### src/rtl/gps_ca_signal_gen.sv
// Baseband GPS L1 C/A BPSK sample generator for one PRN with a one-entry nav-bit buffer.

package gps_math_pkg;
   // Q8.8 signed fixed-point sample
   typedef logic signed [15:0] fxp_t;
endpackage

module gps_ca_signal_gen #(
   parameter int unsigned CODE_NCO_W    = 32,
   parameter int unsigned CODES_PER_BIT = 20,
   parameter logic [15:0] AMPLITUDE     = 16'h0100
) (
   input  logic                  clk,
   input  logic                  rst,
   input  logic                  en_i,
   input  logic [5:0]            prn_sel_i,
   input  logic [CODE_NCO_W-1:0] code_fcw_i,
   input  logic                  nav_bit_i,
   input  logic                  nav_valid_i,
   output logic                  nav_ready_o,
   output gps_math_pkg::fxp_t    sample_o,
   output logic                  sample_valid_o,
   output logic                  chip_o,
   output logic                  epoch_o,
   output logic                  bit_edge_o,
   output logic                  underrun_o
);

   localparam int unsigned LFSR_W   = 10;
   localparam int unsigned CNT_W    = (CODES_PER_BIT > 1) ? $clog2(CODES_PER_BIT) : 1;
   localparam logic [9:0]  LAST_CHIP = 10'd1022;
   localparam logic [15:0] AMP_POS  = AMPLITUDE;
   localparam logic [15:0] AMP_NEG  = 16'(~AMPLITUDE + 16'd1);

   typedef enum logic [1:0] {IDLE, FETCH, RUN} state_t;

   // G2 tap pair (1-based stage numbers) for each PRN
   function automatic logic [7:0] prn_taps(input logic [5:0] prn);
      case (prn)
         6'd1:  return {4'd2, 4'd6};
         6'd2:  return {4'd3, 4'd7};
         6'd3:  return {4'd4, 4'd8};
         6'd4:  return {4'd5, 4'd9};
         6'd5:  return {4'd1, 4'd9};
         6'd6:  return {4'd2, 4'd10};
         6'd7:  return {4'd1, 4'd8};
         6'd8:  return {4'd2, 4'd9};
         6'd9:  return {4'd3, 4'd10};
         6'd10: return {4'd2, 4'd3};
         6'd11: return {4'd3, 4'd4};
         6'd12: return {4'd5, 4'd6};
         6'd13: return {4'd6, 4'd7};
         6'd14: return {4'd7, 4'd8};
         6'd15: return {4'd8, 4'd9};
         6'd16: return {4'd9, 4'd10};
         6'd17: return {4'd1, 4'd4};
         6'd18: return {4'd2, 4'd5};
         6'd19: return {4'd3, 4'd6};
         6'd20: return {4'd4, 4'd7};
         6'd21: return {4'd5, 4'd8};
         6'd22: return {4'd6, 4'd9};
         6'd23: return {4'd1, 4'd3};
         6'd24: return {4'd4, 4'd6};
         6'd25: return {4'd5, 4'd7};
         6'd26: return {4'd6, 4'd8};
         6'd27: return {4'd7, 4'd9};
         6'd28: return {4'd8, 4'd10};
         6'd29: return {4'd1, 4'd6};
         6'd30: return {4'd2, 4'd7};
         6'd31: return {4'd3, 4'd8};
         6'd32: return {4'd4, 4'd9};
         default: return {4'd1, 4'd1};
      endcase
   endfunction

   // chip = G1 stage 10 ^ two G2 stages selected by one-hot masks
   function automatic logic code_chip(input logic [LFSR_W-1:0] g1v, input logic [LFSR_W-1:0] g2v,
                                      input logic [LFSR_W-1:0] mi, input logic [LFSR_W-1:0] mj);
      return g1v[9] ^ (|(g2v & mi)) ^ (|(g2v & mj));
   endfunction

   state_t                state, state_n;
   logic [CODE_NCO_W-1:0] acc, acc_n;
   logic [CODE_NCO_W:0]   acc_sum;
   logic [LFSR_W-1:0]     g1, g1_n, g2, g2_n;
   logic [LFSR_W-1:0]     mask_i, mask_i_n, mask_j, mask_j_n;
   logic [9:0]            chip_idx, chip_idx_n;
   logic [CNT_W-1:0]      code_cnt, code_cnt_n;
   logic                  buf_full, buf_full_n, buf_bit, buf_bit_n;
   logic                  cur_bit, cur_bit_n;
   logic                  underrun_n, epoch_n, edge_n, valid_n, ready_n, chip_n;
   gps_math_pkg::fxp_t    sample_n;
   logic [7:0]            taps;
   logic                  prn_ok;
   logic                  hs;

   assign acc_sum = {1'b0, acc} + {1'b0, code_fcw_i};
   assign taps    = prn_taps(prn_sel_i);
   assign prn_ok  = (prn_sel_i != 6'd0) && (prn_sel_i <= 6'd32);
   assign hs      = nav_valid_i & nav_ready_o;

   // Next-state, code NCO, LFSR stepping, nav buffer and registered-output values
   always_comb begin
      state_n    = state;
      acc_n      = acc;
      g1_n       = g1;
      g2_n       = g2;
      mask_i_n   = mask_i;
      mask_j_n   = mask_j;
      chip_idx_n = chip_idx;
      code_cnt_n = code_cnt;
      buf_full_n = buf_full;
      buf_bit_n  = buf_bit;
      cur_bit_n  = cur_bit;
      underrun_n = underrun_o;
      epoch_n    = 1'b0;
      edge_n     = 1'b0;

      case (state)
         IDLE: begin
            if (en_i && prn_ok) begin
               state_n    = FETCH;
               mask_i_n   = LFSR_W'(1) << (taps[7:4] - 4'd1);
               mask_j_n   = LFSR_W'(1) << (taps[3:0] - 4'd1);
               acc_n      = '0;
               g1_n       = '1;
               g2_n       = '1;
               chip_idx_n = '0;
               code_cnt_n = '0;
               buf_full_n = 1'b0;
               buf_bit_n  = 1'b0;
               cur_bit_n  = 1'b0;
            end
         end
         FETCH: begin
            if (!en_i) begin
               state_n = IDLE;
            end else if (hs) begin
               state_n   = RUN;
               cur_bit_n = nav_bit_i;
               epoch_n   = 1'b1;
               edge_n    = 1'b1;
            end
         end
         RUN: begin
            if (!en_i) begin
               state_n    = IDLE;
               buf_full_n = 1'b0;
            end else begin
               acc_n = acc_sum[CODE_NCO_W-1:0];
               if (acc_sum[CODE_NCO_W]) begin
                  if (chip_idx == LAST_CHIP) begin
                     chip_idx_n = '0;
                     g1_n       = '1;
                     g2_n       = '1;
                     epoch_n    = 1'b1;
                     if (code_cnt == CNT_W'(CODES_PER_BIT - 1)) begin
                        code_cnt_n = '0;
                        edge_n     = 1'b1;
                     end else begin
                        code_cnt_n = code_cnt + CNT_W'(1);
                     end
                  end else begin
                     chip_idx_n = chip_idx + 10'd1;
                     g1_n = {g1[8:0], g1[2] ^ g1[9]};
                     g2_n = {g2[8:0], g2[1] ^ g2[2] ^ g2[5] ^ g2[7] ^ g2[8] ^ g2[9]};
                  end
               end
               // nav bit boundary: take buffer, else bypass, else underrun
               if (edge_n) begin
                  if (buf_full) begin
                     cur_bit_n  = buf_bit;
                     buf_full_n = 1'b0;
                  end else if (hs) begin
                     cur_bit_n = nav_bit_i;
                  end else begin
                     cur_bit_n  = 1'b0;
                     underrun_n = 1'b1;
                  end
               end else if (hs) begin
                  buf_full_n = 1'b1;
                  buf_bit_n  = nav_bit_i;
               end
            end
         end
         default: state_n = IDLE;
      endcase

      valid_n  = (state_n == RUN);
      ready_n  = (state_n == FETCH) || ((state_n == RUN) && !buf_full_n);
      chip_n   = valid_n & code_chip(g1_n, g2_n, mask_i_n, mask_j_n);
      sample_n = !valid_n ? '0 : ((chip_n ^ cur_bit_n) ? AMP_NEG : AMP_POS);
   end

   // State, datapath and output registers
   always_ff @(posedge clk) begin
      if (rst) begin
         state          <= IDLE;
         acc            <= '0;
         g1             <= '1;
         g2             <= '1;
         mask_i         <= '0;
         mask_j         <= '0;
         chip_idx       <= '0;
         code_cnt       <= '0;
         buf_full       <= 1'b0;
         buf_bit        <= 1'b0;
         cur_bit        <= 1'b0;
         nav_ready_o    <= 1'b0;
         sample_o       <= '0;
         sample_valid_o <= 1'b0;
         chip_o         <= 1'b0;
         epoch_o        <= 1'b0;
         bit_edge_o     <= 1'b0;
         underrun_o     <= 1'b0;
      end else begin
         state          <= state_n;
         acc            <= acc_n;
         g1             <= g1_n;
         g2             <= g2_n;
         mask_i         <= mask_i_n;
         mask_j         <= mask_j_n;
         chip_idx       <= chip_idx_n;
         code_cnt       <= code_cnt_n;
         buf_full       <= buf_full_n;
         buf_bit        <= buf_bit_n;
         cur_bit        <= cur_bit_n;
         nav_ready_o    <= ready_n;
         sample_o       <= sample_n;
         sample_valid_o <= valid_n;
         chip_o         <= chip_n;
         epoch_o        <= epoch_n;
         bit_edge_o     <= edge_n;
         underrun_o     <= underrun_n;
      end
   end

endmodule

### config.mk
export PLATFORM = ihp-sg13g2
export DESIGN_NAME = gps_ca_signal_gen
export DESIGN_NICKNAME = d
export VERILOG_FILES = /design/src/rtl/gps_ca_signal_gen.sv
export SDC_FILE = /design/constraint.sdc
export NUM_CORES = 1
export LEC_CHECK = 0
export ABC_AREA = 1
export BUFFER_PORTS_ARGS = -buffer_cell sg13g2_buf_2
export CORE_ASPECT_RATIO = 1.5
export CORE_UTILIZATION = 30
export DETAILED_ROUTE_END_ITERATION = 10
export PLACE_DENSITY = 0.5
export SYNTH_ARGS = -nofsm -noshare
export SYNTH_HDL_FRONTEND = slang
export SYNTH_SLANG_ARGS = --single-unit
### constraint.sdc
create_clock -name clk -period 9.5 [get_ports clk]
set_clock_uncertainty 0.15 [all_clocks]
set_input_delay 0.475 -clock clk [delete_from_list [all_inputs] [get_ports clk]]
set_output_delay 0.475 -clock clk [all_outputs]
set_load 0.02 [all_outputs]
### ihp-sg13g2_excerpts/config.mk
# Some lines of ihp-sg13g2/config.mk
# The design's config.mk overrides what is set with ?=.
export DONT_USE_CELLS += \
sg13g2_lgcp_1 \
sg13g2_sighold \
sg13g2_slgcp_1 \
sg13g2_dfrbp_2
export IO_PLACER_V ?= Metal2
export IO_PLACER_H ?= Metal3
export MIN_ROUTING_LAYER    ?= Metal2
export MAX_ROUTING_LAYER    ?= Metal5
### ihp-sg13g2_excerpts/tech.lef
# Some lines of ihp-sg13g2/lef/sg13g2_tech.lef
LAYER Metal1
  TYPE ROUTING ;
  DIRECTION HORIZONTAL ;
  PITCH 0.42 ;
  WIDTH 0.16 ;
END Metal1
LAYER Metal2
  TYPE ROUTING ;
  DIRECTION VERTICAL ;
  PITCH 0.48 ;
  WIDTH 0.20 ;
END Metal2
LAYER Metal3
  TYPE ROUTING ;
  DIRECTION HORIZONTAL ;
  PITCH 0.42 ;
  WIDTH 0.20 ;
END Metal3
LAYER Metal4
  TYPE ROUTING ;
  DIRECTION VERTICAL ;
  PITCH 0.48 ;
  WIDTH 0.20 ;
END Metal4
LAYER Metal5
  TYPE ROUTING ;
  DIRECTION HORIZONTAL ;
  PITCH 0.42 ;
  WIDTH 0.20 ;
END Metal5
# Some lines of ihp-sg13g2/lef/sg13g2_stdcell.lef
SITE CoreSite
  CLASS CORE ;
  SIZE 0.48 BY 3.78 ;
END CoreSite
### ihp-sg13g2_excerpts/setRC.tcl
# Some lines of ihp-sg13g2/setRC.tcl
# kohm/um and pF/um, for estimates until the routed wires are extracted.
set_layer_rc -layer Metal2 -resistance 2.53519E-03 -capacitance 1.69121E-04
set_layer_rc -layer Metal3 -resistance 1.54329E-03 -capacitance 1.82832E-04
set_layer_rc -layer Metal4 -resistance 6.31424E-04 -capacitance 1.66454E-04
set_layer_rc -layer Metal5 -resistance 6.84051E-04 -capacitance 8.57431E-05
set_wire_rc -signal -resistance 2.07259E-03 -capacitance 1.73072E-04
set_wire_rc -clock -resistance 2.48603E-03 -capacitance 1.44812E-04
### ihp-sg13g2_excerpts/cells.lib
/* Excerpt of the cell library that the flow read, with its values unchanged. It holds, for a
   selection of cell families, the type with the most instances after synthesis of the first run. It
   also covers part of the worst setup path after layout of the first run. Some of that path's arcs
   have their delay table, with only the index points near the path's slews and loads. The other
   tables are samples, cut to their first index points. Everything else is left out. */
/* ihp-sg13g2/lib/sg13g2_stdcell_typ_1p20V_25C.lib */
library (sg13g2_stdcell_typ_1p20V_25C) {
  delay_model : table_lookup;
  capacitive_load_unit (1,pf);
  leakage_power_unit : "1pW";
  time_unit : "1ns";
  voltage_unit : "1V";
  input_threshold_pct_fall : 50;
  input_threshold_pct_rise : 50;
  nom_temperature : 25;
  nom_voltage : 1.2;
  output_threshold_pct_fall : 50;
  output_threshold_pct_rise : 50;
  slew_lower_threshold_pct_fall : 20;
  slew_lower_threshold_pct_rise : 20;
  slew_upper_threshold_pct_fall : 80;
  slew_upper_threshold_pct_rise : 80;
  operating_conditions (sg13g2_stdcell_typ_1p20V_25C) {
    process : 1;
    temperature : 25;
    voltage : 1.2;
  }
  lu_table_template (TIMING_DELAY_7x7ds1) {
    variable_1 : input_net_transition;
    variable_2 : total_output_net_capacitance;
  }
  power_lut_template (passive_POWER_7x1ds1) {
    variable_1 : input_transition_time;
  }
  cell (sg13g2_a21oi_1) {
    area : 9.072;
    cell_leakage_power : 114.477;
    pin (Y) {
      direction : "output";
      function : "!((A1*A2)+B1)";
    }
    pin (A1) {
      direction : "input";
      capacitance : 0.00301392;
    }
    pin (A2) {
      direction : "input";
      capacitance : 0.00304949;
    }
    pin (B1) {
      direction : "input";
      capacitance : 0.00287829;
    }
  }
  cell (sg13g2_a21oi_2) {
    area : 14.5152;
    pin (Y) {
      direction : "output";
      function : "!((A1*A2)+B1)";
      timing () {
        related_pin : "A2";
        timing_sense : negative_unate;
        timing_type : combinational;
        cell_rise (TIMING_DELAY_7x7ds1) {
          index_1 ("0.0186, 0.0966");
          index_2 ("0.001, 0.0468, 0.078");
          values ( \
            "0.0509954, 0.185723, 0.276053", \
            "0.0785486, 0.218856, 0.309313" \
          );
        }
      }
    }
    pin (A1) {
      direction : "input";
      capacitance : 0.00581304;
    }
    pin (A2) {
      direction : "input";
      capacitance : 0.00608028;
    }
    pin (B1) {
      direction : "input";
      capacitance : 0.00564011;
    }
  }
  cell (sg13g2_buf_1) {
    area : 7.2576;
    pin (X) {
      direction : "output";
      function : "A";
      timing () {
        related_pin : "A";
        timing_sense : positive_unate;
        timing_type : combinational;
        cell_rise (TIMING_DELAY_7x7ds1) {
          index_1 ("0.0186, 0.0966, 0.174");
          index_2 ("0.0234, 0.039, 0.0648");
          values ( \
            "0.115315, 0.158891, 0.230819", \
            "0.149228, 0.192875, 0.26469", \
            "0.170779, 0.214343, 0.286279" \
          );
        }
      }
    }
    pin (A) {
      direction : "input";
      capacitance : 0.00226339;
    }
  }
  cell (sg13g2_dfrbpq_1) {
    area : 48.9888;
    cell_leakage_power : 510.516;
    pin (Q) {
      direction : "output";
      function : "IQ";
    }
    pin (CLK) {
      direction : "input";
      capacitance : 0.00276968;
      internal_power () {
        rise_power (passive_POWER_7x1ds1) {
          index_1 ("0.0186, 0.0966, 0.174");
          values ( \
            "0.0110468, 0.0106605, 0.0106869" \
          );
        }
      }
    }
    pin (D) {
      direction : "input";
      capacitance : 0.00141962;
    }
    pin (RESET_B) {
      direction : "input";
      capacitance : 0.00508666;
    }
    ff (IQ,IQN) {
      clear : "RESET_B'";
      clocked_on : "CLK";
      next_state : "D";
    }
  }
  cell (sg13g2_inv_1) {
    area : 5.4432;
    cell_leakage_power : 63.0032;
    pin (Y) {
      direction : "output";
      function : "!(A)";
      timing () {
        related_pin : "A";
        timing_sense : negative_unate;
        timing_type : combinational;
        cell_rise (TIMING_DELAY_7x7ds1) {
          index_1 ("0.0186, 0.0966, 0.174");
          index_2 ("0.001, 0.0234, 0.039");
          values ( \
            "0.0205647, 0.0848969, 0.128137", \
            "0.0398334, 0.127379, 0.172342", \
            "0.0494593, 0.16103, 0.211237" \
          );
        }
      }
    }
    pin (A) {
      direction : "input";
      capacitance : 0.00286745;
    }
  }
  cell (sg13g2_nand2_1) {
    area : 7.2576;
    cell_leakage_power : 81.2456;
    pin (Y) {
      direction : "output";
      function : "!(A*B)";
    }
    pin (A) {
      direction : "input";
      capacitance : 0.00288593;
    }
    pin (B) {
      direction : "input";
      capacitance : 0.00297812;
    }
  }
  cell (sg13g2_nand3_1) {
    area : 9.072;
    pin (Y) {
      direction : "output";
      function : "!(A*B*C)";
      timing () {
        related_pin : "B";
        timing_sense : negative_unate;
        timing_type : combinational;
        cell_rise (TIMING_DELAY_7x7ds1) {
          index_1 ("0.0186, 0.0966, 0.174");
          index_2 ("0.001, 0.0234");
          values ( \
            "0.0295372, 0.0930953", \
            "0.057047, 0.136423", \
            "0.0721303, 0.171405" \
          );
        }
      }
    }
    pin (A) {
      direction : "input";
      capacitance : 0.00287977;
    }
    pin (B) {
      direction : "input";
      capacitance : 0.00300949;
    }
    pin (C) {
      direction : "input";
      capacitance : 0.00297917;
    }
  }
  cell (sg13g2_nor2_1) {
    area : 7.2576;
    cell_leakage_power : 82.9235;
    pin (Y) {
      direction : "output";
      function : "!(A+B)";
    }
    pin (A) {
      direction : "input";
      capacitance : 0.00304068;
    }
    pin (B) {
      direction : "input";
      capacitance : 0.00291906;
    }
  }
  cell (sg13g2_nor2_2) {
    area : 10.8864;
    pin (Y) {
      direction : "output";
      function : "!(A+B)";
      timing () {
        related_pin : "B";
        timing_sense : negative_unate;
        timing_type : combinational;
        cell_rise (TIMING_DELAY_7x7ds1) {
          index_1 ("0.0186, 0.0966, 0.174");
          index_2 ("0.0234, 0.039, 0.0648");
          values ( \
            "0.0993172, 0.144975, 0.219761", \
            "0.133242, 0.179925, 0.255235", \
            "0.161613, 0.212425, 0.289809" \
          );
        }
      }
    }
    pin (A) {
      direction : "input";
      capacitance : 0.00580332;
    }
    pin (B) {
      direction : "input";
      capacitance : 0.00560432;
    }
  }
  cell (sg13g2_o21ai_1) {
    area : 9.072;
    pin (Y) {
      direction : "output";
      function : "!((A1+A2)*B1)";
      timing () {
        related_pin : "A1";
        timing_sense : negative_unate;
        timing_type : combinational;
        cell_rise (TIMING_DELAY_7x7ds1) {
          index_1 ("0.0186, 0.0966, 0.174");
          index_2 ("0.001, 0.0234");
          values ( \
            "0.0668415, 0.223627", \
            "0.0953483, 0.256032", \
            "0.113884, 0.283765" \
          );
        }
      }
    }
    pin (A1) {
      direction : "input";
      capacitance : 0.00337155;
    }
    pin (A2) {
      direction : "input";
      capacitance : 0.0033406;
    }
    pin (B1) {
      direction : "input";
      capacitance : 0.00320963;
    }
  }
}
Word-level counts from Yosys, hierarchy flattened
Memory sizes are Yosys's and may differ from the RTL's.
Index checks and enable logic that the tools add are counted.
- register bits after elaboration: 114
- memory bits (read-only): 512
- input port bits: 43
- output and inout bits: 22
- logic and storage cells: 137
- memories: 1
- memory list (memory ; depth ; bits a word ; rd ports ; clocked after memory_dff ; write ports ; line ; RTL):
    (name not given) ; 64 ; 8 ; 1 ; 0 ; 0 ; 39 ; case (prn)
- add/subtract/negate cells: 5
- magnitude comparators: 1
- equal/unequal tests: 12
- shift operators: 2
- multiplexer cells: 65
- bitwise gates (word level): 16
- reduce and logical (&&, ||, !) cells: 16
- operators with widths (operator ; count):
    10-bit 2-to-1 mux ; 16
    32-bit 2-to-1 mux ; 2
    32-bit one-hot mux with 2 select lines ; 1
    10-bit one-hot mux with 2 select lines ; 3
    32-bit by 32-bit adder with 33-bit output ; 1
    1-bit 2-to-1 mux ; 26
    5-bit 2-to-1 mux ; 5
    10-bit AND ; 2
    10-bit OR reduction ; 2
    1-bit by 4-bit << shifter with 10-bit output, first input constant ; 2
    16-bit 2-to-1 mux ; 1
    5-bit AND reduction ; 3
    2-bit != test, second input constant ; 6
    10-bit by 1-bit adder with 10-bit output, second input constant ; 1
    10-bit equality test, second input constant ; 1
    5-bit one-hot mux with 2 select lines ; 1
    1-bit XOR ; 9
    2-bit 2-to-1 mux ; 4
    1-bit one-hot mux with 2 select lines ; 4
    4-bit by 1-bit subtractor with 4-bit output, second input constant ; 2
    6-bit less-or-equal comparator, second input constant ; 1
    2-bit one-hot mux with 3 select lines ; 1
    6-bit nonzero test ; 1
    5-bit by 1-bit adder with 5-bit output, second input constant ; 1
    14 further kinds ; 21

Depth between registers and ports, before layout
Gate-level depths: netlist of the first run.
- depth after elaboration: 16
- depth in mapped cells: 47
- depth with buffers taken out: 46

Worst setup path after synthesis of the first run
No wires, ideal clock.
- path type: input to register
- start: input code_fcw_i[0]
- end: register sample_o[14]
- setup time: 124 ps
- data arrival time: 2980 ps
- required time: 9226 ps
- slack: 6246 ps
- stages on the path: 46
- buffers on the path: 2
- cell sequence: nand2_2 > o21ai_1 > nand2_2 > nand3_1 > nand3_1 > nand2_2 > nand2_2 > nand2_2 > nand2_2 > nand2_2 > nand2_2 > nand2_2 > nand2_2 > nand2_2 > nand2_2 > nand2_2 > nand2_2 > nand2_2 > [10 not listed] > nand2_2 > nand2_2 > nand3_1 > nand2_2 > buf_8 > nand2_2 > buf_8 > nand2_2 > a21oi_1 > nor2_1 > nand2_1 > nor2_2 > nand2_1 > nand2_2 > nand3_1 > nand2_2 > nand2_2 > a21oi_2
- cells in the longest elaborated chain, start to end: 11
- elaborated cells on any way between the ends: 22
- classes of those cells: add/sub (1); mux (13); bitwise (6); reduce/logical (2)
- RTL lines (item ; line ; RTL):
    start: declaration ; 17 ; input logic [CODE_NCO_W-1:0] code_fcw_i,
    32-bit by 32-bit adder with 33-bit output * ; 97 ; assign acc_sum = {1'b0, acc} + {1'b0, code_fcw_i};
    10-bit 2-to-1 mux ; 151 ; if (acc_sum[CODE_NCO_W]) begin
    10-bit 2-to-1 mux ; 146 ; if (!en_i) begin
    10-bit one-hot mux with 2 select lines ; 119 ; case (state)
    10-bit AND ; 79 ; return g1v[9] ^ (|(g2v & mi)) ^ (|(g2v & mj));
    10-bit OR reduction ; 79 ;
    1-bit XOR (2 in a row) ; 79 ;
    1-bit AND ; 191 ; chip_n = valid_n & code_chip(g1_n, g2_n, mask_i_n, mask_j_n);
    1-bit XOR * ; 192 ; sample_n = !valid_n ? '0 : ((chip_n ^ cur_bit_n) ? AMP_NEG : AMP_POS);
    16-bit 2-to-1 mux * ; 192 ;
    end signal: assignment ; 229 ; sample_o <= sample_n;
    end: declaration ; 21 ; output gps_math_pkg::fxp_t sample_o,
Every way passes the cells marked *; elsewhere a longest branch is shown, timed or not. The select of a mux whose other input is x is not followed.
A chain may end at the register's enable or synchronous reset.

Worst setup path in the final report of the first run
Ends and elaborated chain as after synthesis.

Cells and area after synthesis of the first run, for the excerpt's cell types
- instances and area (cell type ; count ; area (sq um)):
    nand2_1 ; 184 ; 1335.4
    inv_1 ; 119 ; 647.7
    a21oi_1 ; 111 ; 1007.0
    nor2_1 ; 106 ; 769.3
    dfrbpq_1 ; 99 ; 4849.9
    nand3_1 ; 62 ; 562.5
    o21ai_1 ; 51 ; 462.7
    buf_1 ; 40 ; 290.3
    nor2_2 ; 8 ; 87.1
    a21oi_2 ; 2 ; 29.0
    other types (21) ; 186 ; 1993.6
    all cells ; 968 ; 12034.5

Worst setup path after layout of the first run, arc by arc
With extracted wires. A load is pins plus wire; the timer also models wire resistance, so a delay can differ from the table's value at that load.
- path type: input to register
- input arrival: 0.4750 ns
- arc by arc (cell type ; timing arc ; edge in and out ; wire delay to the input (ns) ; input slew (ns) ; fanout ; output load (pF) ; arc delay (ns) ; arrival at the output (ns)):
    buf_2 ; A to X ; rise to rise ; 0.0000 ; 0.0001 ; 2 ; 0.0112 ; 0.0628 ; 0.5378
    nand2_2 ; B to Y ; rise to fall ; 0.0001 ; 0.0329 ; 3 ; 0.0124 ; 0.0632 ; 0.6011
    o21ai_1 ; A1 to Y ; fall to rise ; 0.0001 ; 0.0514 ; 2 ; 0.0113 ; 0.1517 ; 0.7530
    nand2_2 ; A to Y ; rise to fall ; 0.0001 ; 0.1426 ; 4 ; 0.0152 ; 0.0976 ; 0.8507
    nand3_1 ; A to Y ; fall to rise ; 0.0002 ; 0.0741 ; 2 ; 0.0077 ; 0.0656 ; 0.9164
    nand3_1 ; A to Y ; rise to fall ; 0.0001 ; 0.0620 ; 1 ; 0.0062 ; 0.0912 ; 1.0077
    nand2_2 ; A to Y ; fall to rise ; 0.0000 ; 0.0786 ; 4 ; 0.0182 ; 0.0666 ; 1.0743
    nand2_2 ; A to Y ; rise to fall ; 0.0002 ; 0.0566 ; 1 ; 0.0063 ; 0.0507 ; 1.1251
    nand2_2 ; A to Y ; fall to rise ; 0.0000 ; 0.0371 ; 4 ; 0.0178 ; 0.0511 ; 1.1762
    nand2_2 ; A to Y ; rise to fall ; 0.0002 ; 0.0541 ; 1 ; 0.0068 ; 0.0513 ; 1.2277
    nand2_2 ; A to Y ; fall to rise ; 0.0001 ; 0.0381 ; 3 ; 0.0145 ; 0.0462 ; 1.2741
    nand2_2 ; A to Y ; rise to fall ; 0.0001 ; 0.0487 ; 1 ; 0.0064 ; 0.0487 ; 1.3229
    [18 not listed] ; - ; - ; - ; - ; - ; - ; - ; -
    nand2_2 ; A to Y ; fall to rise ; 0.0000 ; 0.0352 ; 4 ; 0.0154 ; 0.0467 ; 2.2505
    nand3_1 ; A to Y ; rise to fall ; 0.0001 ; 0.0492 ; 1 ; 0.0064 ; 0.0880 ; 2.3386
    nand2_2 ; A to Y ; fall to rise ; 0.0001 ; 0.0785 ; 4 ; 0.0223 ; 0.0739 ; 2.4126
    buf_1 ; A to X ; rise to rise ; 0.0004 ; 0.0633 ; 8 ; 0.0396 ; 0.1796 ; 2.5926
    nand2_2 ; A to Y ; rise to fall ; 0.0004 ; 0.1665 ; 6 ; 0.0308 ; 0.1521 ; 2.7450
    nor2_2 ; B to Y ; fall to rise ; 0.0003 ; 0.1261 ; 7 ; 0.0356 ; 0.1813 ; 2.9266
    a22oi_1 ; A1 to Y ; rise to fall ; 0.0002 ; 0.1688 ; 2 ; 0.0185 ; 0.1898 ; 3.1165
    inv_1 ; A to Y ; fall to rise ; 0.0004 ; 0.1636 ; 2 ; 0.0091 ; 0.0871 ; 3.2040
    nand3_1 ; C to Y ; rise to fall ; 0.0001 ; 0.0687 ; 2 ; 0.0115 ; 0.1386 ; 3.3426
    nand3_1 ; B to Y ; fall to rise ; 0.0002 ; 0.1182 ; 3 ; 0.0147 ; 0.1132 ; 3.4560
    nand3_1 ; B to Y ; rise to fall ; 0.0001 ; 0.0893 ; 1 ; 0.0062 ; 0.1102 ; 3.5663
    a21oi_2 ; A2 to Y ; fall to rise ; 0.0000 ; 0.0791 ; 1 ; 0.0022 ; 0.0760 ; 3.6423
- data arrival time: 3.6423 ns
- required time: 9.5275 ns
- slack: 5.8852 ns

==> results of run 1 <==
-- registers in the layout, indices dropped and copies added (netlist names), 2 cells and up --
| register | count |
|---|---|
| code_cnt | 5 |
| sample_o | 2 |
| g1 | 10 |
| mask_i | 10 |
| mask_j | 10 |
| chip_idx | 10 |
| state | 2 |
| acc | 32 |
| g2 | 10 |
-- per-layer routing --
metal   global-route usage (%)  vias up  wire length (um)
Metal1                       -     3442                 -
Metal2                   16.47     2652             14210
Metal3                   8.436       85              9593
Metal4                  0.1668        0               532
Metal5                       0        -                 0
-- critical path, delay by kind of cell --
kind                   cells  cell delay [ps]
AO/OA/AOI/OAI              3              420
buffers and inverters      3              330
AND/OR/NAND/NOR           36             2440
-- area by class of cell --
cell class,count,area (um^2),area share (%)
Multi-Input combinational cell,702,6129,43.70
Sequential cell,99,4850,34.58
Timing Repair Buffer,94,783.8,5.589
Tie cell,107,776.6,5.537
Clock buffer,17,749.3,5.343
Inverter,121,665.9,4.748
Clock inverter,13,70.76,0.5045
-- stage by stage --
stage	area (um^2)	power, mW	cells	util (%)
2_1_floorplan	12800	0.6159	1073	-
3_3_place_gp	13210	0.6374	1123	33.45
3_5_place_dp	13210	0.6373	1123	33.45
4_1_cts	14030	1.036	1153	35.52
5_1_grt	14030	1.064	1153	35.52
6_report	14030	1.025	1153	35.52
-- cells in the mapped netlist (all sizes together), types with 12 or more instances --
| library cell | n | area, um^2 |
|---|---|---|
| a21oi | 113 | 1036 |
| nand2 | 226 | 1793 |
| nor2 | 114 | 856.4 |
| a22oi | 12 | 130.2 |
| and2 | 19 | 172.4 |
| nor2b | 13 | 117.9 |
| inv | 121 | 665.9 |
| nor3 | 24 | 217.7 |
| buf | 44 | 375.6 |
| nand3 | 62 | 562.5 |
| dfrbpq | 99 | 4850 |
| o21ai | 51 | 462.7 |
| nand2b | 21 | 201.4 |
-- power groups by stage --
stage	clock, mW	sequential, mW	combinational [mW]
after floorplan	0	0.567	0.0486
after global placement	0	0.568	0.0696
after detailed placement	0	0.568	0.0695
after CTS	0.404	0.562	0.0698
after global routing	0.422	0.562	0.0794
final	0.393	0.563	0.0695
-- cells by family (layout without fill, tap and decap cells) --
group                  after synthesis  after routing  synth area share [%]
other                                2            107                0.1206
AND/OR/NAND/NOR                    504            504                 34.87
AO/OA/AOI/OAI                      186            186                 14.61
flip-flops                          99             99                 40.30
buffers and inverters              165            245                 8.654
XOR/XNOR                            12             12                 1.447
-- path summary, 6_finish.rpt --
| path | depth (start not counted) | from | endpoint | slack (ps) |
|---|---|---|---|---|
| worst max-delay path | 42 | code_fcw_i[0] | sample_o[14] | 5890 |
| worst min-delay path | 2 | mask_i[9] | mask_i[9] | 130 |
| worst max register to register | 41 | acc[0] | sample_o[14] | 5940 |
| worst min register to register | 2 | mask_i[9] | mask_i[9] | 130 |
==> report_table.html, run 1 <==
<table>
<tr><th>Metric</th><th>Value</th></tr>
<tr><th colspan="2">Detailed routing</th></tr>
<tr><td>WL/cell</td><td>21.10 um</td></tr>
<tr><td>Detailed-route wire length</td><td>24.33 mm</td></tr>
<tr><td>Number of vias after detailed routing</td><td>6179</td></tr>
<tr><td>Remaining routing DRC violations</td><td>0</td></tr>
<tr><td>DRC violation total after the first TritonRoute iteration</td><td>234</td></tr>
<tr><td>Vias per cell</td><td>5.359</td></tr>
<tr><td>Post-DRT Antenna Nets</td><td>0</td></tr>
<tr><td>Drt first pass iters</td><td>5</td></tr>
<tr><th colspan="2">Synthesis</th></tr>
<tr><td>Cell area after synthesis</td><td>0.01203 mm^2</td></tr>
<tr><td>Sequential cell area fraction in the yosys report</td><td>40.30%</td></tr>
<tr><td>Post-Synthesis Cells</td><td>968</td></tr>
<tr><td>Number of library cell types mapped by synthesis</td><td>31</td></tr>
<tr><td>Flip-flop cell with the highest count after synthesis</td><td>sg13g2_dfrbpq_1</td></tr>
<tr><td>Synth Warn #</td><td>1</td></tr>
<tr><td>Post-synthesis area per instance</td><td>12.43 um^2</td></tr>
<tr><td>Flop and latch count out of synthesis</td><td>99</td></tr>
<tr><th colspan="2">Finish</th></tr>
<tr><td>Share of cells above drive strength 1</td><td>11.19%</td></tr>
<tr><td>Final-layout fill cell count</td><td>2679</td></tr>
<tr><td>Ant. Diodes</td><td>0</td></tr>
<tr><td>Nets@finish</td><td>1185</td></tr>
<tr><td>Most used cells in the layout excluding fill and tap cells</td><td>sg13g2_nand2_1 (184), sg13g2_inv_1 (132), sg13g2_a21oi_1 (111)</td></tr>
<tr><td>Most common cell after layout, fill and taps aside</td><td>sg13g2_nand2_1</td></tr>
<tr><td>Synthesis-to-finish area growth</td><td>16.54%</td></tr>
<tr><th colspan="2">Critical path</th></tr>
<tr><td>Longest individual stage delay on the worst path</td><td>190 ps</td></tr>
<tr><td>Critical path class</td><td>input port to flop</td></tr>
<tr><td>Data required time at the worst endpoint</td><td>9530 ps</td></tr>
<tr><td>Library cell contributing the largest single delay on the critical path</td><td>sg13g2_a22oi_1</td></tr>
<tr><td>Arrival @ worst endpoint</td><td>3640 ps</td></tr>
<tr><td>Type of destination of the critical path</td><td>flop</td></tr>
<tr><td>Largest fanout on the critical path</td><td>8</td></tr>
<tr><td>CP dominant cell by count</td><td>sg13g2_nand2_2</td></tr>
<tr><td>Startpoint Class</td><td>input port</td></tr>
<tr><th colspan="2">STA</th></tr>
<tr><td>Min setup slack post-route</td><td>5885 ps</td></tr>
<tr><td>Final number of hold-violating endpoints</td><td>0</td></tr>
<tr><td>Clock period minus worst slack</td><td>3615 ps</td></tr>
<tr><td>Ratio of final minimum period to clock period</td><td>38.05%</td></tr>
<tr><td>Final-layout setup total negative slack</td><td>0 ps</td></tr>
<tr><td>Max-fanout violation count</td><td>1</td></tr>
<tr><td>Count of final max-slew check failures</td><td>0</td></tr>
<tr><td>Transition time at the pin with the least slew margin</td><td>511.1 ps</td></tr>
<tr><td>Minimum hold slack</td><td>128.3 ps</td></tr>
<tr><td>Worst max-slew margin expressed relative to the limit</td><td>79.62%</td></tr>
<tr><td>Fmax achieved</td><td>276.6 MHz</td></tr>
<tr><td>RSZ-0062 raised after global routing</td><td>no</td></tr>
<tr><td>Endpoints failing setup</td><td>0</td></tr>
<tr><th colspan="2">Global routing</th></tr>
<tr><td>Maximum number of pins on one net before global-route repair</td><td>17</td></tr>
<tr><td>Number of global-route vias before repair</td><td>6130</td></tr>
<tr><td>First-pass GRT wire length</td><td>38.48 mm</td></tr>
<tr><td>Number of antenna violations at the first check in global routing</td><td>0</td></tr>
<tr><td>Global routing usage summed across all routing layers</td><td>6.049%</td></tr>
<tr><td>GR Overflow Total</td><td>0</td></tr>
<tr><th colspan="2">Power and ir drop</th></tr>
<tr><td>Part of the power in registers</td><td>54.9%</td></tr>
<tr><td>Lkg Pwr</td><td>1627 nW</td></tr>
<tr><td>Worst IR drop on VDD</td><td>1016 uV</td></tr>
<tr><td>Switching part of the total power</td><td>17.95%</td></tr>
<tr><td>Switching Power</td><td>184.1 uW</td></tr>
<tr><td>Power density over cell area</td><td>73.12 mW/mm^2</td></tr>
<tr><td>Gate power share</td><td>6.8%</td></tr>
<tr><td>Cell-internal power</td><td>839.8 uW</td></tr>
<tr><td>Fraction of power consumed by the clock network</td><td>38.4%</td></tr>
<tr><th colspan="2">Place</th></tr>
<tr><td>Pre-CTS WS</td><td>5575 ps</td></tr>
<tr><td>DP HPWL</td><td>19.81 mm</td></tr>
<tr><td>Number of buffers inserted by port buffering</td><td>56</td></tr>
<tr><td>Routability Congestion</td><td>0.4671</td></tr>
<tr><th colspan="2">Floorplan</th></tr>
<tr><td>Full die area</td><td>0.05565 mm^2</td></tr>
<tr><td>Height of the die</td><td>280.3 um</td></tr>
<tr><td>Std-Cell Core Area</td><td>0.03948 mm^2</td></tr>
<tr><td>Effective utilization at floorplan</td><td>30.48%</td></tr>
<tr><td>Cell row count</td><td>64</td></tr>
<tr><td>Horizontal extent of the die</td><td>198.5 um</td></tr>
<tr><td>Number of tap cells added at floorplan</td><td>0</td></tr>
<tr><td>Count of boundary I/O pins</td><td>65</td></tr>
<tr><th colspan="2">Clock tree</th></tr>
<tr><td>Total of cells resized after clock tree synthesis</td><td>0</td></tr>
<tr><td>Clock slew at reported path FFs</td><td>30 ps</td></tr>
<tr><td>Clk Tree Root Cell</td><td>sg13g2_buf_8</td></tr>
<tr><td>Number of buffers created by CTS</td><td>17</td></tr>
<tr><td>CTS Hold Bufs</td><td>0</td></tr>
<tr><td>CTS max path bufs</td><td>2</td></tr>
<tr><td>Clock Sinks</td><td>99</td></tr>
<tr><td>CTS tree</td><td>built</td></tr>
<tr><td>Skew-Pair Late Insertion Delay</td><td>310 ps</td></tr>
<tr><td>CTS H-tree depth</td><td>4</td></tr>
<tr><td>Number of post-CTS setup repair buffers</td><td>0</td></tr>
<tr><th colspan="2">Worst hold path</th></tr>
<tr><td>Path category of the worst min-delay check</td><td>flop to flop</td></tr>
<tr><th colspan="2">Run status</th></tr>
<tr><td>Failing checks</td><td>fanout limit</td></tr>
<tr><td>Status</td><td>finished, violations left</td></tr>
<tr><th colspan="2">Run</th></tr>
<tr><td>Max Cap Viol</td><td>0</td></tr>
</table>
(Power assumes the default switching activity.)
==> inputs of run 2 (changes only) <==
Settings changed: ABC_AREA 1 to 0.
Clock period 9.5 ns to 3.8 ns, I/O delays scaled along.
==> run 2 against run 1 <==
Effect of this change:
- the flow still finishes with violations (fanout limit)
- count of clock-buffer cells in the layout unchanged
- hold slack got worse by 94 ps
- flip-flop and latch count stayed put
- critical endpoint unchanged
- global-route usage is 0.50 points higher
- critical path type unchanged
- via count grew 19%
- highest routed layer unchanged
- non-clock buffer count grew 31
- first-iteration DRC count is 55% higher
==> report_table.html, run 2 <==
<table>
<tr><th>Metric</th><th>Value</th></tr>
<tr><th colspan="2">Run status</th></tr>
<tr><td>Status</td><td>finished, violations left</td></tr>
<tr><td>Failing checks</td><td>fanout limit</td></tr>
<tr><th colspan="2">Synthesis</th></tr>
<tr><td>Top-count cell post-synth</td><td>sg13g2_nor2_1</td></tr>
<tr><td>Flop and latch count out of synthesis</td><td>99 (unchanged)</td></tr>
<tr><td>Mux cell area share after synthesis</td><td>0.6730% (+0.67 points)</td></tr>
<tr><td>Sequential cell area fraction in the yosys report</td><td>35.98% (-4.3 points)</td></tr>
<tr><td>Main combinational cell family by area after synthesis</td><td>simple AND/OR/NAND/NOR gates</td></tr>
<tr><td>Share of the synthesized area in the top cell type</td><td>35.98% (-4.3 points)</td></tr>
<tr><td>Complex-gate fraction of the synthesized area</td><td>21.71% (+7.1 points)</td></tr>
<tr><td>Number of library cell types mapped by synthesis</td><td>35 (+13%)</td></tr>
<tr><td>Synth cell count leaders</td><td>sg13g2_nor2_1 (139), sg13g2_dfrbpq_1 (99), sg13g2_o21ai_1 (98), sg13g2_a21oi_1 (86), sg13g2_nand2_1 (79)</td></tr>
<tr><td>Flip-flop cell with the highest count after synthesis</td><td>sg13g2_dfrbpq_1</td></tr>
<tr><td>Post-synthesis simple-gate area fraction</td><td>29.46% (-5.4 points)</td></tr>
<tr><td>Xor/xnor cell area share of the yosys netlist</td><td>4.199% (+2.8 points)</td></tr>
<tr><td>Cell area after synthesis</td><td>0.01348 mm^2 (+12%)</td></tr>
<tr><td>Top cell type by total area after synthesis</td><td>sg13g2_dfrbpq_1</td></tr>
<tr><td>Cell types occupying the most area after synthesis</td><td>sg13g2_dfrbpq_1 (36%), sg13g2_nor2_1 (7.5%), sg13g2_o21ai_1 (6.6%)</td></tr>
<tr><td>Post-synthesis area per instance</td><td>12.99 um^2 (+4.5%)</td></tr>
<tr><td>Synth Warn #</td><td>1 (unchanged)</td></tr>
<tr><td>Post-Synthesis Cells</td><td>1038 (+7.2%)</td></tr>
<tr><th colspan="2">Detailed routing</th></tr>
<tr><td>Post-DRT Antenna Nets</td><td>0 (unchanged)</td></tr>
<tr><td>Remaining routing DRC violations</td><td>0 (unchanged)</td></tr>
<tr><td>WL/cell</td><td>24.91 um (+18%)</td></tr>
<tr><td>DRC violation total after the first TritonRoute iteration</td><td>363 (+55%)</td></tr>
<tr><td>Drt first pass iters</td><td>4 (-1)</td></tr>
<tr><td>Number of vias after detailed routing</td><td>7358 (+19%)</td></tr>
<tr><td>Vias per cell</td><td>6.121 (+14%)</td></tr>
<tr><td>Detailed-route wire length</td><td>29.95 mm (+23%)</td></tr>
<tr><th colspan="2">Floorplan</th></tr>
<tr><td>Count of boundary I/O pins</td><td>65 (unchanged)</td></tr>
<tr><td>Cell row count</td><td>68 (+6.3%)</td></tr>
<tr><td>Full die area</td><td>0.06131 mm^2 (+10%)</td></tr>
<tr><td>Height of the die</td><td>294.6 um (+5.1%)</td></tr>
<tr><td>Effective utilization at floorplan</td><td>30.36% (-0.13 points)</td></tr>
<tr><td>Std-Cell Core Area</td><td>0.04442 mm^2 (+13%)</td></tr>
<tr><td>Horizontal extent of the die</td><td>208.1 um (+4.8%)</td></tr>
<tr><td>Number of tap cells added at floorplan</td><td>0 (unchanged)</td></tr>
<tr><th colspan="2">STA</th></tr>
<tr><td>RSZ-0062 raised after global routing</td><td>no</td></tr>
<tr><td>Max-fanout violation count</td><td>1 (unchanged)</td></tr>
<tr><td>Clock period minus worst slack</td><td>3277 ps</td></tr>
<tr><td>Final number of hold-violating endpoints</td><td>0 (unchanged)</td></tr>
<tr><td>Endpoints failing setup</td><td>0 (unchanged)</td></tr>
<tr><td>Worst max-slew margin expressed relative to the limit</td><td>78.18% (-1.4 points)</td></tr>
<tr><td>Final-layout setup total negative slack</td><td>0 ps (unchanged)</td></tr>
<tr><td>Count of final max-slew check failures</td><td>0 (unchanged)</td></tr>
<tr><td>Ratio of final minimum period to clock period</td><td>86.23%</td></tr>
<tr><td>Fmax achieved</td><td>305.2 MHz</td></tr>
<tr><td>Transition time at the pin with the least slew margin</td><td>547.2 ps (+36.10 ps)</td></tr>
<tr><th colspan="2">Clock tree</th></tr>
<tr><td>CTS max path bufs</td><td>2 (unchanged)</td></tr>
<tr><td>Skew-Pair Late Insertion Delay</td><td>310 ps (about the same)</td></tr>
<tr><td>Clock slew at reported path FFs</td><td>30 ps (about the same)</td></tr>
<tr><td>CTS tree</td><td>built</td></tr>
<tr><td>Number of buffers created by CTS</td><td>17 (unchanged)</td></tr>
<tr><td>Total of cells resized after clock tree synthesis</td><td>0 (unchanged)</td></tr>
<tr><td>Clk Tree Root Cell</td><td>sg13g2_buf_8</td></tr>
<tr><td>CTS H-tree depth</td><td>4 (unchanged)</td></tr>
<tr><td>Clock Sinks</td><td>99 (unchanged)</td></tr>
<tr><th colspan="2">Finish</th></tr>
<tr><td>Register containing the most flip-flops in the final layout</td><td>acc</td></tr>
<tr><td>Register Area</td><td>0.004850 mm^2 (unchanged)</td></tr>
<tr><td>Most common cell after layout, fill and taps aside</td><td>sg13g2_nor2_1</td></tr>
<tr><td>Nets@finish</td><td>1234 (+4.1%)</td></tr>
<tr><td>Ant. Diodes</td><td>0 (unchanged)</td></tr>
<tr><td>Most used cells in the layout excluding fill and tap cells</td><td>sg13g2_nor2_1 (139), sg13g2_dfrbpq_1 (99), sg13g2_tiehi (99)</td></tr>
<tr><td>Synthesis-to-finish area growth</td><td>13.86%</td></tr>
<tr><td>Share of cells above drive strength 1</td><td>6.739% (-4.4 points)</td></tr>
<tr><td>Non-Filler Cell Area, Final</td><td>0.01535 mm^2 (+9.5%)</td></tr>
<tr><td>Final-layout fill cell count</td><td>3009 (+12%)</td></tr>
<tr><td>Multi-input gate area</td><td>0.007557 mm^2 (+23%)</td></tr>
<tr><td>Number of flip-flops in the largest register</td><td>32 (unchanged)</td></tr>
<tr><th colspan="2">Critical path</th></tr>
<tr><td>Type of destination of the critical path</td><td>flop</td></tr>
<tr><td>Largest fanout on the critical path</td><td>7 (-1)</td></tr>
<tr><td>Data required time at the worst endpoint</td><td>3840 ps (-5690 ps)</td></tr>
<tr><td>Startpoint Class</td><td>input port</td></tr>
<tr><td>Kind of cell adding the most delay to the critical path</td><td>compound AO/OA/AOI/OAI gates</td></tr>
<tr><td>Arrival @ worst endpoint</td><td>3320 ps (-320 ps)</td></tr>
<tr><td>Count of buffer and inverter cells on the critical path</td><td>3 (unchanged)</td></tr>
<tr><td>Library cell contributing the largest single delay on the critical path</td><td>sg13g2_a221oi_1</td></tr>
<tr><td>Longest individual stage delay on the worst path</td><td>400 ps (+210 ps)</td></tr>
<tr><td>Crit path cell chain</td><td>dlygate4sd3_1 -&gt; buf_2 -&gt; and2_1 -&gt; o21ai_1 -&gt; a221oi_1 -&gt; a221oi_1 -&gt; o21ai_1 -&gt; nor3_2 -&gt; nor3_2 -&gt; buf_1 -&gt; a22oi_1 -&gt; a221oi_1 -&gt; nand4_1 -&gt; xor2_1 -&gt; nand4_1 -&gt; nand4_1</td></tr>
<tr><td>Critical path class</td><td>input port to flop</td></tr>
<tr><th colspan="2">Place</th></tr>
<tr><td>Post-detailed-placement cell area</td><td>0.01443 mm^2 (+9.3%)</td></tr>
<tr><td>Number of buffers inserted by port buffering</td><td>56 (unchanged)</td></tr>
<tr><td>Routability Congestion</td><td>0.4644 (-0.58%)</td></tr>
<tr><td>DP HPWL</td><td>23.72 mm (+20%)</td></tr>
<tr><th colspan="2">Global routing</th></tr>
<tr><td>First-pass GRT wire length</td><td>46.28 mm (+20%)</td></tr>
<tr><td>Number of antenna violations at the first check in global routing</td><td>0 (unchanged)</td></tr>
<tr><td>GR Overflow Total</td><td>0 (unchanged)</td></tr>
<tr><td>Global routing usage summed across all routing layers</td><td>6.545% (+0.50 points)</td></tr>
<tr><td>Number of global-route vias before repair</td><td>7071 (+15%)</td></tr>
<tr><td>Maximum number of pins on one net before global-route repair</td><td>17 (unchanged)</td></tr>
<tr><th colspan="2">Power and ir drop</th></tr>
<tr><td>Worst IR drop on VDD</td><td>3318 uV (+230%)</td></tr>
<tr><td>Lkg Pwr</td><td>1858 nW (+14%)</td></tr>
<tr><td>Power density over cell area</td><td>168.0 mW/mm^2 (+130%)</td></tr>
<tr><th colspan="2">Worst hold path</th></tr>
<tr><td>Path category of the worst min-delay check</td><td>input port to flop</td></tr>
<tr><th colspan="2">Run</th></tr>
<tr><td>Max Cap Viol</td><td>0 (unchanged)</td></tr>
</table>
-- run 2: cell count changes after synthesis, sizes merged, moves of 29 or more --
| cell | previous run | this run |
|---|---|---|
| a221oi | 1 | 30 |
| buf | 44 | 96 |
| o21ai | 51 | 98 |
| inv | 121 | 52 |
| nand2 | 226 | 79 |
| a22oi | 12 | 51 |
-- run 2: final cells by class --
class / instances / share of cell area [%]
multi-input combinational: 789 / 49.23
sequential: 99 / 31.59
tie: 107 / 5.059
clock buffer: 17 / 4.881
inverter: 52 / 1.844
timing repair buffer: 125 / 6.938
clock inverter: 13 / 0.4609
-- run 2: layer usage --
layer	track usage [%]	up-vias	wire, um	part of all wire [%]
Metal5	0	-	0	0
Metal4	0	0	813	2.7
Metal3	9.041	157	11620	39
Metal2	18.02	3341	17520	58
Metal1	-	3860	-	-
-- run 2: logic make-up after synthesis --
family,after synthesis
AO/OA/AOI/OAI,286
XOR/XNOR,39
flip-flops,99
multiplexers,5
AND/OR/NAND/NOR,459
buffers and inverters,148
other,2
-- run 2: worst paths after layout --
kind	start	endpoint	slack, ps	depth (start not counted)
worst max-delay path	code_fcw_i[0]	sample_o[14]	520	16
worst min-delay path	code_fcw_i[9]	acc[9]	30	4
worst max register to register	acc[0]	sample_o[14]	630	14
worst min register to register	mask_j[0]	mask_j[0]	130	1
-- run 2: worst min-delay path: stages --
cell and delay [ps]:
sg13g2_buf_2 80, sg13g2_xnor2_1 90, sg13g2_a22oi_1 70, sg13g2_nor2_1 40
-- run 2: metrics by stage --
stage / setup WS [ps] / total power [mW] / hold WS (ps) / util, % / std cells
after global routing: 395.1 / 2.677 / 22.44 / 34.56 / 1202
final: 523.2 / 2.580 / 34.56 / 34.56 / 1202
after floorplan: 1352 / 1.538 / 104.5 / - / 1143
after CTS: 599.4 / 2.600 / 13.10 / 34.49 / 1200
after detailed placement: 629.1 / 1.598 / 123.2 / 32.50 / 1166
after global placement: 714.4 / 1.599 / 115.4 / 32.50 / 1166
-- run 2: what timing repair did --
item                                    4_1_cts  5_1_grt
endpoints found under the setup margin        0        0
setup buffers                                 0        0
hold buffers                                  4        2
hold endpoints to repair                      4        2
-- run 2: where the power goes --
group / switching (mW) / total (mW) / internal, mW
clock: 0.345 / 0.988 / 0.642
combinational: 0.134 / 0.203 / 0.0684
sequential: 0.00209 / 1.39 / 1.39
==> inputs of run 3 (changes only) <==
Settings changed: ABC_CLOCK_PERIOD_IN_PS from default to 3800, CORE_UTILIZATION 30 to 54, PLACE_DENSITY 0.5 to 0.78.
==> run 3 against run 2 <==
Effect of this change:
- the flow still finishes with violations (fanout limit)
- first-iteration DRC count is 48% higher
- sequential power hardly changed
- clock power is 2% lower
- core utilization is 28 points higher
- sequential share of layout area is 0.075 points higher
- combinational power is 2% lower
- non-clock buffer count is 1 lower
- hold slack better by 4.7 ps
- design area is 0.24% lower
- critical path depth is 1 higher
- global-route usage is 3.2 points higher
- final cell count hardly changed
- critical path type unchanged
- largest cell class unchanged
==> report_table.html, run 3 (same netlist as run 2, synthesis figures left out) <==
<table>
<tr><th>Metric</th><th>Value</th></tr>
<tr><th colspan="2">Detailed routing</th></tr>
<tr><td>Metal4 WL</td><td>1.516 mm (+86%)</td></tr>
<tr><td>WL/cell</td><td>22.28 um (-11%)</td></tr>
<tr><td>Routed wire length on Metal3</td><td>10.19 mm (-12%)</td></tr>
<tr><td>Post-DRT Antenna Nets</td><td>0 (unchanged)</td></tr>
<tr><td>Number of vias after detailed routing</td><td>7425 (+0.91%)</td></tr>
<tr><td>Total routed wire length on the Metal2 layer</td><td>15.03 mm (-14%)</td></tr>
<tr><td>Vias per cell</td><td>6.182 (+0.99%)</td></tr>
<tr><td>Drt first pass iters</td><td>4 (unchanged)</td></tr>
<tr><td>Remaining routing DRC violations</td><td>0 (unchanged)</td></tr>
<tr><td>Detailed-route wire length</td><td>26.75 mm (-11%)</td></tr>
<tr><td>DRC violation total after the first TritonRoute iteration</td><td>536 (+48%)</td></tr>
<tr><th colspan="2">Finish</th></tr>
<tr><td>Ant. Diodes</td><td>0 (unchanged)</td></tr>
<tr><td>Number of flip-flops in the largest register</td><td>32 (unchanged)</td></tr>
<tr><td>Nets@finish</td><td>1233 (-0.081%)</td></tr>
<tr><td>Most common cell after layout, fill and taps aside</td><td>sg13g2_nor2_1</td></tr>
<tr><td>Multi-input gate area</td><td>0.007557 mm^2 (unchanged)</td></tr>
<tr><td>Most used cells in the layout excluding fill and tap cells</td><td>sg13g2_nor2_1 (139), sg13g2_dfrbpq_1 (99), sg13g2_tiehi (99)</td></tr>
<tr><td>Register Area</td><td>0.004850 mm^2 (unchanged)</td></tr>
<tr><td>Register containing the most flip-flops in the final layout</td><td>acc</td></tr>
<tr><td>Share of cells above drive strength 1</td><td>6.661% (-0.078 points)</td></tr>
<tr><td>Synthesis-to-finish area growth</td><td>13.59%</td></tr>
<tr><td>Final standard cell utilization of the core</td><td>62.99% (+28 points)</td></tr>
<tr><td>Final-layout fill cell count</td><td>1340 (-55%)</td></tr>
<tr><td>Final non-filler cell total</td><td>1201 (-0.083%)</td></tr>
<tr><th colspan="2">Clock tree</th></tr>
<tr><td>Clock Sinks</td><td>99 (unchanged)</td></tr>
<tr><td>Skew-Pair Late Insertion Delay</td><td>300 ps (about the same)</td></tr>
<tr><td>CTS H-tree depth</td><td>4 (unchanged)</td></tr>
<tr><td>CTS tree</td><td>built</td></tr>
<tr><td>Clk Tree Root Cell</td><td>sg13g2_buf_8</td></tr>
<tr><td>Number of buffers created by CTS</td><td>17 (unchanged)</td></tr>
<tr><td>Clock slew at reported path FFs</td><td>30 ps (about the same)</td></tr>
<tr><td>CTS max path bufs</td><td>2 (unchanged)</td></tr>
<tr><td>Number of post-CTS setup repair buffers</td><td>0 (unchanged)</td></tr>
<tr><th colspan="2">Critical path</th></tr>
<tr><td>Arrival @ worst endpoint</td><td>3280 ps (-40 ps)</td></tr>
<tr><td>Largest fanout on the critical path</td><td>7 (unchanged)</td></tr>
<tr><td>Critical path class</td><td>input port to flop</td></tr>
<tr><td>Startpoint Class</td><td>input port</td></tr>
<tr><td>Type of destination of the critical path</td><td>flop</td></tr>
<tr><td>Data required time at the worst endpoint</td><td>3820 ps (-20 ps)</td></tr>
<tr><th colspan="2">STA</th></tr>
<tr><td>Worst max-slew margin expressed relative to the limit</td><td>82.32% (+4.1 points)</td></tr>
<tr><td>Min setup slack post-route</td><td>542.7 ps (+19.48 ps)</td></tr>
<tr><td>Final-layout setup total negative slack</td><td>0 ps (unchanged)</td></tr>
<tr><td>Final number of hold-violating endpoints</td><td>0 (unchanged)</td></tr>
<tr><td>Clock period minus worst slack</td><td>3257 ps (-19.48 ps)</td></tr>
<tr><td>Endpoints failing setup</td><td>0 (unchanged)</td></tr>
<tr><td>Fmax achieved</td><td>307.0 MHz (+0.60%)</td></tr>
<tr><td>Count of final max-slew check failures</td><td>0 (unchanged)</td></tr>
<tr><td>Ratio of final minimum period to clock period</td><td>85.72% (-0.51 points)</td></tr>
<tr><td>RSZ-0062 raised after global routing</td><td>no</td></tr>
<tr><td>Transition time at the pin with the least slew margin</td><td>443.4 ps (-103.8 ps)</td></tr>
<tr><td>Max-fanout violation count</td><td>1 (unchanged)</td></tr>
<tr><th colspan="2">Global routing</th></tr>
<tr><td>Maximum number of pins on one net before global-route repair</td><td>17 (unchanged)</td></tr>
<tr><td>Global routing usage summed across all routing layers</td><td>9.706% (+3.2 points)</td></tr>
<tr><td>First-pass GRT wire length</td><td>42.78 mm (-7.6%)</td></tr>
<tr><td>Number of global-route vias before repair</td><td>7003 (-0.96%)</td></tr>
<tr><td>GR Overflow Total</td><td>0 (unchanged)</td></tr>
<tr><td>Number of antenna violations at the first check in global routing</td><td>0 (unchanged)</td></tr>
<tr><th colspan="2">Place</th></tr>
<tr><td>Number of buffers inserted by port buffering</td><td>56 (unchanged)</td></tr>
<tr><td>Placed Instances</td><td>1168 (+0.17%)</td></tr>
<tr><td>Routability Congestion</td><td>0.4916 (+5.9%)</td></tr>
<tr><td>Pre-CTS WS</td><td>646.2 ps (+17.14 ps)</td></tr>
<tr><td>DP HPWL</td><td>21.14 mm (-11%)</td></tr>
<tr><th colspan="2">Floorplan</th></tr>
<tr><td>Horizontal extent of the die</td><td>164.0 um (-21%)</td></tr>
<tr><td>Count of boundary I/O pins</td><td>65 (unchanged)</td></tr>
<tr><td>Cell row count</td><td>50 (-26%)</td></tr>
<tr><td>Number of tap cells added at floorplan</td><td>0 (unchanged)</td></tr>
<tr><td>Std-Cell Core Area</td><td>0.02431 mm^2 (-45%)</td></tr>
<tr><td>Full die area</td><td>0.03748 mm^2 (-39%)</td></tr>
<tr><td>Effective utilization at floorplan</td><td>55.46% (+25 points)</td></tr>
<tr><td>Height of the die</td><td>228.5 um (-22%)</td></tr>
<tr><th colspan="2">Power and ir drop</th></tr>
<tr><td>Power density over cell area</td><td>167.0 mW/mm^2 (-0.63%)</td></tr>
<tr><td>Worst IR drop on VDD</td><td>5143 uV (+55%)</td></tr>
<tr><td>Power after layout</td><td>2.557 mW (-0.86%)</td></tr>
<tr><td>Lkg Pwr</td><td>626.4 nW (-66%)</td></tr>
<tr><th colspan="2">Run status</th></tr>
<tr><td>Failing checks</td><td>fanout limit</td></tr>
<tr><td>Status</td><td>finished, violations left</td></tr>
<tr><th colspan="2">Run</th></tr>
<tr><td>Max Cap Viol</td><td>0 (unchanged)</td></tr>
<tr><th colspan="2">Worst hold path</th></tr>
<tr><td>Path category of the worst min-delay check</td><td>input port to flop</td></tr>
</table>
## run 3: where the power goes
| part | total [mW] | internal, mW | switching, mW |
|---|---|---|---|
| Combinational | 0.198 | 0.0669 | 0.131 |
| Clock | 0.971 | 0.640 | 0.330 |
| Sequential | 1.39 | 1.39 | 0.00225 |
| Total | 2.56 | 2.09 | 0.463 |
## run 3: worst max-delay path, stage by stage
cell and delay, ps:
sg13g2_dlygate4sd3_1 360, sg13g2_buf_2 80, sg13g2_and2_1 90, sg13g2_o21ai_1 110
sg13g2_a221oi_1 100, sg13g2_buf_1 130, sg13g2_a221oi_1 350, sg13g2_o21ai_1 320
sg13g2_or3_1 240, sg13g2_nand3_1 140, sg13g2_buf_1 180, sg13g2_a221oi_1 120
sg13g2_nor4_1 190, sg13g2_nand4_1 250, sg13g2_xor2_1 210, sg13g2_nand4_1 140
sg13g2_nand4_1 70
## run 3: layer usage
metal	global-route usage, %	part of all wire [%]	up-vias
Metal4	0.01200	5.7	2
Metal1	-	-	3860
Metal5	0	0.056	-
Metal3	13.26	38	260
Metal2	26.94	56	3303
## run 3: per-stage QoR
step	hold slack (ps)	area (um^2)
after floorplan	104.5	14240
after global placement	115.7	14450
after detailed placement	116.4	14450
after CTS	22.49	15320
after global routing	33.76	15320
final	39.27	15320
## run 3: layout make-up
| class | instances | area share [%] |
|---|---|---|
| clock inverter | 13 | 0.4620 |
| timing repair buffer | 124 | 6.717 |
| tie | 107 | 5.070 |
| inverter | 52 | 1.848 |
| multi-input combinational | 789 | 49.34 |
| sequential | 99 | 31.67 |
| clock buffer | 17 | 4.893 |
## run 3: final timing paths
check / from / end / slack [ps] / cells past startpoint
hold / removal: code_fcw_i[8] / acc[8] / 40 / 4
setup / recovery: code_fcw_i[0] / sample_o[14] / 540 / 17
hold reg to reg: mask_i[9] / mask_i[9] / 120 / 1
setup reg to reg: acc[0] / sample_o[14] / 690 / 15
## run 3: what timing repair did
action / CTS / global route
hold buffers: 3 / 0
hold endpoints to repair: 4 / 0
resized for setup: 0 / 0
